## config.mk

```make
export PLATFORM = asap7
export DESIGN_NAME = mem_access_stage_flat
export DESIGN_NICKNAME = d
export VERILOG_FILES = /design/src/rtl/mem_access_stage_pkg.sv /design/src/rtl/mem_access_stage_if.sv /design/src/rtl/mem_access_stage.sv /design/src/flat_wrapper.sv
export SDC_FILE = /design/constraint.sdc
export NUM_CORES = 1
export LEC_CHECK = 0
export ABC_AREA = 1
export BUFFER_PORTS_ARGS = -buffer_cell BUFx2_ASAP7_75t_R
export CORE_MARGIN = 1
export CORE_UTILIZATION = 40
export CORNER = WC
export DETAILED_ROUTE_END_ITERATION = 10
export MAX_ROUTING_LAYER = M5
export PLACE_DENSITY = 0.68
export SLEW_MARGIN = 20
export SYNTH_ARGS = -nofsm -noshare
export SYNTH_HDL_FRONTEND = slang
export SYNTH_SLANG_ARGS = --single-unit
export TNS_END_PERCENT = 50
```

## constraint.sdc

```tcl
# times in ps, capacitances in fF
create_clock -name clock -period 329 [get_ports clock]
set_clock_uncertainty 5 [all_clocks]
set_input_delay 65.8 -clock clock [delete_from_list [all_inputs] [get_ports clock]]
set_output_delay 65.8 -clock clock [all_outputs]
set_load 1 [all_outputs]
```

## src/rtl/mem_access_stage_pkg.sv

```systemverilog
// Shared types and constants for the memory-access stage.
// Latency: n/a (definitions only).
// Backpressure: n/a.
package mem_access_stage_pkg;

    localparam int WORD_W     = 32;
    localparam int DMEM_DEPTH = 1024;

    // Stage control states
    typedef enum logic [1:0] {
        IDLE   = 2'd0,
        ACCESS = 2'd1,
        RESP   = 2'd2
    } state_e;

    // Operation class of a latched request
    typedef enum logic [1:0] {
        OP_PASS  = 2'd0,
        OP_LOAD  = 2'd1,
        OP_STORE = 2'd2
    } op_e;

    // True when a word address falls inside a memory of 'depth' words
    function automatic logic addr_in_range(input logic [WORD_W-1:0] addr, input int depth);
        return addr < WORD_W'(depth);
    endfunction

endpackage

```

## src/rtl/mem_access_stage_if.sv

```systemverilog
// Request, data-memory and writeback signal bundle for the memory-access stage.
// Latency: n/a (wiring only).
// Backpressure: req_ready / wb_ready valid-ready pairs carried here.
interface mem_access_if #(
    parameter int TAGW = 6
);
    import mem_access_stage_pkg::*;

    // Execute -> stage request
    logic              req_valid;
    logic              req_ready;
    logic              req_write;
    logic              req_read;
    logic [WORD_W-1:0] req_addr;
    logic [WORD_W-1:0] req_data;
    logic [TAGW-1:0]   req_tag;
    logic              req_regwrite;

    // Stage <-> data memory
    logic              mem_write;
    logic              mem_read;
    logic [WORD_W-1:0] mem_daddress;
    logic [WORD_W-1:0] mem_din;
    logic [WORD_W-1:0] mem_dout;

    // Stage -> writeback result
    logic              wb_valid;
    logic              wb_ready;
    logic [WORD_W-1:0] wb_data;
    logic [TAGW-1:0]   wb_tag;
    logic              wb_regwrite;
    logic              wb_err;

    // Environment side: execute, data memory and writeback
    modport master (
        output req_valid, req_write, req_read, req_addr, req_data, req_tag, req_regwrite,
        input  req_ready,
        input  mem_write, mem_read, mem_daddress, mem_din,
        output mem_dout,
        input  wb_valid, wb_data, wb_tag, wb_regwrite, wb_err,
        output wb_ready
    );

    // Stage side
    modport slave (
        input  req_valid, req_write, req_read, req_addr, req_data, req_tag, req_regwrite,
        output req_ready,
        output mem_write, mem_read, mem_daddress, mem_din,
        input  mem_dout,
        output wb_valid, wb_data, wb_tag, wb_regwrite, wb_err,
        input  wb_ready
    );

endinterface

```

## src/rtl/mem_access_stage.sv

```systemverilog
// Memory-access stage: issues one-cycle data-memory strobes and returns one registered result per request.
// Latency: result valid on the second posedge after accept; one op per 2 cycles back-to-back.
// Backpressure: result held stable while wb_ready is low; req_ready only in IDLE or when RESP is draining.
module mem_access_stage
    import mem_access_stage_pkg::*;
#(
    parameter int DEPTH = DMEM_DEPTH,
    parameter int TAGW  = 6
) (
    input  logic         clock,
    input  logic         reset,
    mem_access_if.slave  bus
);

    state_e            state_q, state_d;
    op_e               op_q, op_d;
    logic              err_q, err_d;
    logic [TAGW-1:0]   tag_q, tag_d;
    logic              regwrite_q, regwrite_d;

    logic              mem_write_q, mem_write_d;
    logic              mem_read_q, mem_read_d;
    logic [WORD_W-1:0] mem_daddress_q, mem_daddress_d;
    logic [WORD_W-1:0] mem_din_q, mem_din_d;

    logic              wb_valid_q, wb_valid_d;
    logic [WORD_W-1:0] wb_data_q, wb_data_d;
    logic [TAGW-1:0]   wb_tag_q, wb_tag_d;
    logic              wb_regwrite_q, wb_regwrite_d;
    logic              wb_err_q, wb_err_d;

    logic              req_ready;
    logic              accept;
    logic              in_range;
    logic              mem_op;

    // Same acceptance rule whether idle or handing off the previous result
    assign req_ready = (state_q == IDLE) | ((state_q == RESP) & bus.wb_ready);
    assign accept    = bus.req_valid & req_ready;
    assign in_range  = addr_in_range(bus.req_addr, DEPTH);
    assign mem_op    = bus.req_read | bus.req_write;

    // Next-state and next-output computation; strobes default low so they last one cycle
    always_comb begin
        state_d        = state_q;
        op_d           = op_q;
        err_d          = err_q;
        tag_d          = tag_q;
        regwrite_d     = regwrite_q;
        mem_write_d    = 1'b0;
        mem_read_d     = 1'b0;
        mem_daddress_d = mem_daddress_q;
        mem_din_d      = mem_din_q;
        wb_valid_d     = wb_valid_q;
        wb_data_d      = wb_data_q;
        wb_tag_d       = wb_tag_q;
        wb_regwrite_d  = wb_regwrite_q;
        wb_err_d       = wb_err_q;

        case (state_q)
            IDLE: begin
                state_d = IDLE;
            end
            ACCESS: begin
                // Memory output registered on the intervening negedge is valid now
                case (op_q)
                    OP_LOAD: wb_data_d = err_q ? '0 : bus.mem_dout;
                    OP_PASS: wb_data_d = mem_din_q;
                    default: wb_data_d = '0;
                endcase
                wb_valid_d    = 1'b1;
                wb_err_d      = err_q;
                wb_tag_d      = tag_q;
                wb_regwrite_d = regwrite_q & (op_q != OP_STORE) & ~err_q;
                state_d       = RESP;
            end
            RESP: begin
                if (bus.wb_ready) begin
                    wb_valid_d = 1'b0;
                    state_d    = IDLE;
                end
            end
            default: begin
                state_d = IDLE;
            end
        endcase

        // Accept overrides the RESP exit so a new op can start on the hand-off edge
        if (accept) begin
            tag_d          = bus.req_tag;
            regwrite_d     = bus.req_regwrite;
            mem_daddress_d = bus.req_addr;
            mem_din_d      = bus.req_data;
            err_d          = mem_op & ~in_range;
            if (bus.req_write) begin
                op_d = OP_STORE;
            end else if (bus.req_read) begin
                op_d = OP_LOAD;
            end else begin
                op_d = OP_PASS;
            end
            // Out-of-range addresses never reach the memory
            mem_write_d = bus.req_write & in_range;
            mem_read_d  = ~bus.req_write & bus.req_read & in_range;
            state_d     = ACCESS;
        end
    end

    // State and output registers with synchronous reset
    always_ff @(posedge clock) begin
        if (reset) begin
            state_q        <= IDLE;
            op_q           <= OP_PASS;
            err_q          <= 1'b0;
            tag_q          <= '0;
            regwrite_q     <= 1'b0;
            mem_write_q    <= 1'b0;
            mem_read_q     <= 1'b0;
            mem_daddress_q <= '0;
            mem_din_q      <= '0;
            wb_valid_q     <= 1'b0;
            wb_data_q      <= '0;
            wb_tag_q       <= '0;
            wb_regwrite_q  <= 1'b0;
            wb_err_q       <= 1'b0;
        end else begin
            state_q        <= state_d;
            op_q           <= op_d;
            err_q          <= err_d;
            tag_q          <= tag_d;
            regwrite_q     <= regwrite_d;
            mem_write_q    <= mem_write_d;
            mem_read_q     <= mem_read_d;
            mem_daddress_q <= mem_daddress_d;
            mem_din_q      <= mem_din_d;
            wb_valid_q     <= wb_valid_d;
            wb_data_q      <= wb_data_d;
            wb_tag_q       <= wb_tag_d;
            wb_regwrite_q  <= wb_regwrite_d;
            wb_err_q       <= wb_err_d;
        end
    end

    assign bus.req_ready    = req_ready;
    assign bus.mem_write    = mem_write_q;
    assign bus.mem_read     = mem_read_q;
    assign bus.mem_daddress = mem_daddress_q;
    assign bus.mem_din      = mem_din_q;
    assign bus.wb_valid     = wb_valid_q;
    assign bus.wb_data      = wb_data_q;
    assign bus.wb_tag       = wb_tag_q;
    assign bus.wb_regwrite  = wb_regwrite_q;
    assign bus.wb_err       = wb_err_q;

endmodule

```

## src/flat_wrapper.sv

```systemverilog
// flat-port wrapper written by rule: the top's interface ports become plain ports
module mem_access_stage_flat import mem_access_stage_pkg::*;
#(
    parameter int DEPTH = DMEM_DEPTH,
    parameter int TAGW  = 6
)
  (clock, reset, bus_req_valid, bus_req_write, bus_req_read, bus_req_addr, bus_req_data, bus_req_tag, bus_req_regwrite, bus_req_ready, bus_mem_write, bus_mem_read, bus_mem_daddress, bus_mem_din, bus_mem_dout, bus_wb_valid, bus_wb_data, bus_wb_tag, bus_wb_regwrite, bus_wb_err, bus_wb_ready);
  mem_access_if #(.TAGW(TAGW)) bus_i ();
  input  logic clock;
  input  logic reset;
  input wire logic [$bits(bus_i.req_valid)-1:0] bus_req_valid;
  input wire logic [$bits(bus_i.req_write)-1:0] bus_req_write;
  input wire logic [$bits(bus_i.req_read)-1:0] bus_req_read;
  input wire logic [$bits(bus_i.req_addr)-1:0] bus_req_addr;
  input wire logic [$bits(bus_i.req_data)-1:0] bus_req_data;
  input wire logic [$bits(bus_i.req_tag)-1:0] bus_req_tag;
  input wire logic [$bits(bus_i.req_regwrite)-1:0] bus_req_regwrite;
  output wire logic [$bits(bus_i.req_ready)-1:0] bus_req_ready;
  output wire logic [$bits(bus_i.mem_write)-1:0] bus_mem_write;
  output wire logic [$bits(bus_i.mem_read)-1:0] bus_mem_read;
  output wire logic [$bits(bus_i.mem_daddress)-1:0] bus_mem_daddress;
  output wire logic [$bits(bus_i.mem_din)-1:0] bus_mem_din;
  input wire logic [$bits(bus_i.mem_dout)-1:0] bus_mem_dout;
  output wire logic [$bits(bus_i.wb_valid)-1:0] bus_wb_valid;
  output wire logic [$bits(bus_i.wb_data)-1:0] bus_wb_data;
  output wire logic [$bits(bus_i.wb_tag)-1:0] bus_wb_tag;
  output wire logic [$bits(bus_i.wb_regwrite)-1:0] bus_wb_regwrite;
  output wire logic [$bits(bus_i.wb_err)-1:0] bus_wb_err;
  input wire logic [$bits(bus_i.wb_ready)-1:0] bus_wb_ready;
  assign bus_i.req_valid = bus_req_valid;
  assign bus_i.req_write = bus_req_write;
  assign bus_i.req_read = bus_req_read;
  assign bus_i.req_addr = bus_req_addr;
  assign bus_i.req_data = bus_req_data;
  assign bus_i.req_tag = bus_req_tag;
  assign bus_i.req_regwrite = bus_req_regwrite;
  assign bus_req_ready = bus_i.req_ready;
  assign bus_mem_write = bus_i.mem_write;
  assign bus_mem_read = bus_i.mem_read;
  assign bus_mem_daddress = bus_i.mem_daddress;
  assign bus_mem_din = bus_i.mem_din;
  assign bus_i.mem_dout = bus_mem_dout;
  assign bus_wb_valid = bus_i.wb_valid;
  assign bus_wb_data = bus_i.wb_data;
  assign bus_wb_tag = bus_i.wb_tag;
  assign bus_wb_regwrite = bus_i.wb_regwrite;
  assign bus_wb_err = bus_i.wb_err;
  assign bus_i.wb_ready = bus_wb_ready;
  mem_access_stage #(.DEPTH(DEPTH), .TAGW(TAGW)) u_core (.clock(clock), .reset(reset), .bus(bus_i));
endmodule
```

==> metrics <==
status=finished with violations; failing checks=negative setup slack; Worst Max-Slew Pin Slew=98.46 ps; routed via count=7100; Routed WL per cell=1.729 µm; capture instance of the worst register-to-register path=u_core.bus.mem_daddress[11]; die width=15.94 µm; leakage component of the power=1747 nW; CP Capture Type=output port; syn_nets=747; number of routed nets with antenna violations=0; highest net fanout along the worst path=2; simple logic cell fraction of the synthesized area=7.985%; area of the core=191.1 µm²; biggest area contributors in the synthesized netlist=DFFHQNx1 45%, OAI22x1 13%, INVx1 12%; Power Total=1.015 mW; worst reg2reg setup slack=-32 ps; worst-case vdd ir drop=slightly below 4000 µV; hold-critical path endpoint=u_core.bus.wb_data[5]; synthesized-area fraction occupied by xor and xnor cells=0%; number of I/O port buffers=216; total power per unit cell area=between 8000 and 9000 nW/µm²; final cycle utilization of the critical path=115.3%; Max-cap violations=0; Worst Setup Path Type=reg -> out; unrepaired setup endpoints after global routing=yes; kind of start point of the critical path=flop; ports placed on the boundary=217; adder-cell share of the synthesized area=0%; worst max-slew margin expressed relative to the limit=69.23%; number of standard cells in the layout, taps in and fillers out=about 1.2k; CTS clock-pin slew for the worst setup and hold paths=21 ps; fraction of final layout cells with drive strength greater than 1=51.32%; cell at the root of the clock tree=BUFx4; average instance area after synthesis=0.1219 µm²; area share of the largest cell type after synthesis=44.61%; DRC=0; worst reg2reg path depth=7; cell occurring most often along the worst timing path=BUFx6f; fraction of the core area covered by cells at the end of the flow=65.31%; Syn-to-layout area delta=60.45%; hold crit path type=in -> reg; Crit path required time=roughly 260 ps; cell total after placement=945; largest family of logic cells by synthesized area=compound AO/OA/AOI/OAI gates; half-perimeter wire length after detailed placement=between 1000 and 1500 µm; mapped cell area=77.78 µm²; wire length of the first global-routing pass=3114 µm; synthesized-area fraction occupied by ao, oa, aoi and oai cells=28.90%; longest individual stage delay on the worst path=about 84 ps; combined global-route utilization of all metal layers=12.44%; starting density of the core=40.70%; TritonCTS buffer count=17; final RePlAce weighted congestion=approximately 0.6; YS warnings=1; cell depth of the worst hold path=5; total number of H-tree levels=4; total number of nets in the final design=1234; sequential fraction of the synthesis area=44.61%; final WL=2140 µm; number of DRC markers after the initial detailed-route iteration=68; post-route minimum period=379.5 ps; vias in the first global route=6980; number of hold violations in the final report=0; router iterations before antenna repair=4; number of buffers and inverters on the critical path=3; number of pins with negative max-slew slack in the final report=0; startpoint of the worst hold path=bus_mem_dout[5]; placed instance area=~95 µm²; count of clock tree sinks=roughly 120; min setup slack post-route=-50.47 ps; post-DR vias/cell=5.735; buffer levels on the longest clock path=2; largest delay contributor family on the critical path=flip-flops; crit path max-delay cell type=DFFHQNx1; full die area=254.2 µm²; final setup vio count=75; num rows=51; source of the worst register-to-register timing path=u_core.state_q[1]; Clock Latency Late Sink=121 ps; pin count of the biggest net entering global routing=24; number of distinct library cells after synthesis=19; TritonCTS clock tree=built; number of synthesized register bits=119; Finished Cell Area=124.8 µm²; arrival time reported for the critical path endpoint=309 ps; Max Clk Rate=2635 MHz; final antenna diode count=0; cell-by-cell trace of the critical path=OAI21x1 -> INVx3 -> BUFx6f -> BUFx6f; cell taking the most area after synthesis=DFFHQNx1; gr ovfl total=0; die height=approximately 16 µm; Syn Inst Count=638
-- worst max path at each step --
| stage | to | cells after the start | start | slack (ps) |
|---|---|---|---|---|
| finish | bus_req_ready | 4 | u_core.state_q[1] | -50 |
| global route | bus_req_ready | 4 | u_core.state_q[1] | -67 |
| CTS | bus_req_ready | 4 | u_core.state_q[1] | -54 |
| detailed placement | u_core.bus.mem_din[24] | 6 | bus_wb_ready | -3 |
| global placement | u_core.bus.mem_daddress[0] | 6 | bus_wb_ready | 2 |
| floorplan | u_core.bus.mem_daddress[0] | 6 | u_core.state_q[1] | 5 |
-- worst reg2reg max path: cells and delay by family, from the launching register on --
kind | cells | stage delay [ps]
AO/OA/AOI/OAI | 3 | 125
buffers and inverters | 4 | 120
flip-flops | 1 | 84
-- synthesized netlist by cell type --
cell / n
AND2x4: 1
DFFHQNx1: 119
AOI21x1: 39
OAI21x1: 4
NOR2x1: 20
BUFx2: 22
OR4x1: 2
INVx1: 220
BUFx4f: 7
OA211x2: 2
BUFx12f: 8
OA21x2: 34
INVx4: 1
AO21x1: 39
OR3x1: 34
BUFx3: 1
INVx3: 1
NAND2x1: 13
OAI22x1: 71
-- metal layers --
layer	up-vias	GRT usage [%]	routed length, µm
M1	2939	-	-
M5	0	3.375	109
M7	-	-	0
M4	122	4.860	249
M2	3600	19.77	785
M6	0	-	0
M3	439	18.87	996
-- cell families after synthesis --
family	Yosys count
DFF	119
and+or+nand+nor	70
AOI/OAI and AO/OA	189
buffers and inverters	260
-- registers in the layout (all words and copies together) (netlist names) --
signal and cells:
u_core.tag_q 6, u_core.bus.wb_data 32, u_core.bus.wb_valid 1, u_core.bus.mem_write 1
u_core.op_q 2, u_core.bus.mem_read 1, u_core.bus.mem_din 32, u_core.state_q 2
u_core.bus.wb_tag 6, u_core.regwrite_q 1, u_core.bus.wb_err 1, u_core.err_q 1
u_core.bus.mem_daddress 32, u_core.bus.wb_regwrite 1
-- power breakdown --
part,total [mW],switching (mW),internal [mW],leakage [nW]
clock network,0.419,0.136,0.283,120
logic,0.213,0.0932,0.119,1300
registers,0.383,0.0134,0.369,322
-- placed cells by master, fill, tap and decap left out --
master    netlist  routed
BUFx10          0      21
OA21x2         34      34
OR3x1          34      34
OR4x1           2       2
INVx3           1       3
DFFHQNx1      119     119
NAND2x2         0       1
BUFx12f         8      12
INVx1         220     215
AO21x2          0       2
INVx6           0       2
NOR2x2          0       1
BUFx4f          7       7
NAND2x1        13      12
BUFx2          22     351
AND2x4          1       1
INVx2           0       5
BUFx4           0       1
BUFx3           1     118
AO21x1         39      38
INVx8           0       1
NOR2x1         20      19
BUFx24          0       2
OA211x2         2       2
BUFx6f          0      19
OAI21x1         4       4
AOI21x1        39      39
OAI22x1        71      71
-- layout make-up --
type | instances | area [µm²]
Sequential cell | 119 | 34.70
Tap cell | 102 | 2.974
Multi-Input combinational cell | 260 | 28.93
Timing Repair Buffer | 503 | 42.18
Fill cell | 907 | 66.30
Inverter | 222 | 9.914
Clock buffer | 28 | 5.730
Timing Repair inverter | 2 | 0.2333
Clock inverter | 2 | 0.1458
-- metrics by stage --
step / hold WS (ps) / setup TNS, ps / setup slack [ps]
after CTS: 5.515 / -990.6 / -54.49
after floorplan: 67.44 / 0 / 4.865
after detailed placement: 71.50 / -28.62 / -2.660
after global routing: 8.360 / -3058 / -66.94
final: 15.40 / -1546 / -50.47
after global placement: 71.37 / 0 / 1.546
-- what timing repair did --
| item | 4_1_cts | 5_1_grt |
|---|---|---|
| setup buffers | 37 | 33 |
| gates resized for setup | 49 | 122 |
| setup endpoints to repair | 81 | 216 |
| hold buffers | 177 | 0 |
| gates cloned | 0 | 17 |
| hold endpoints to repair | 106 | 0 |
| pin swaps | 1 | 24 |
Note: power is estimated with default switching activity, not from simulation.
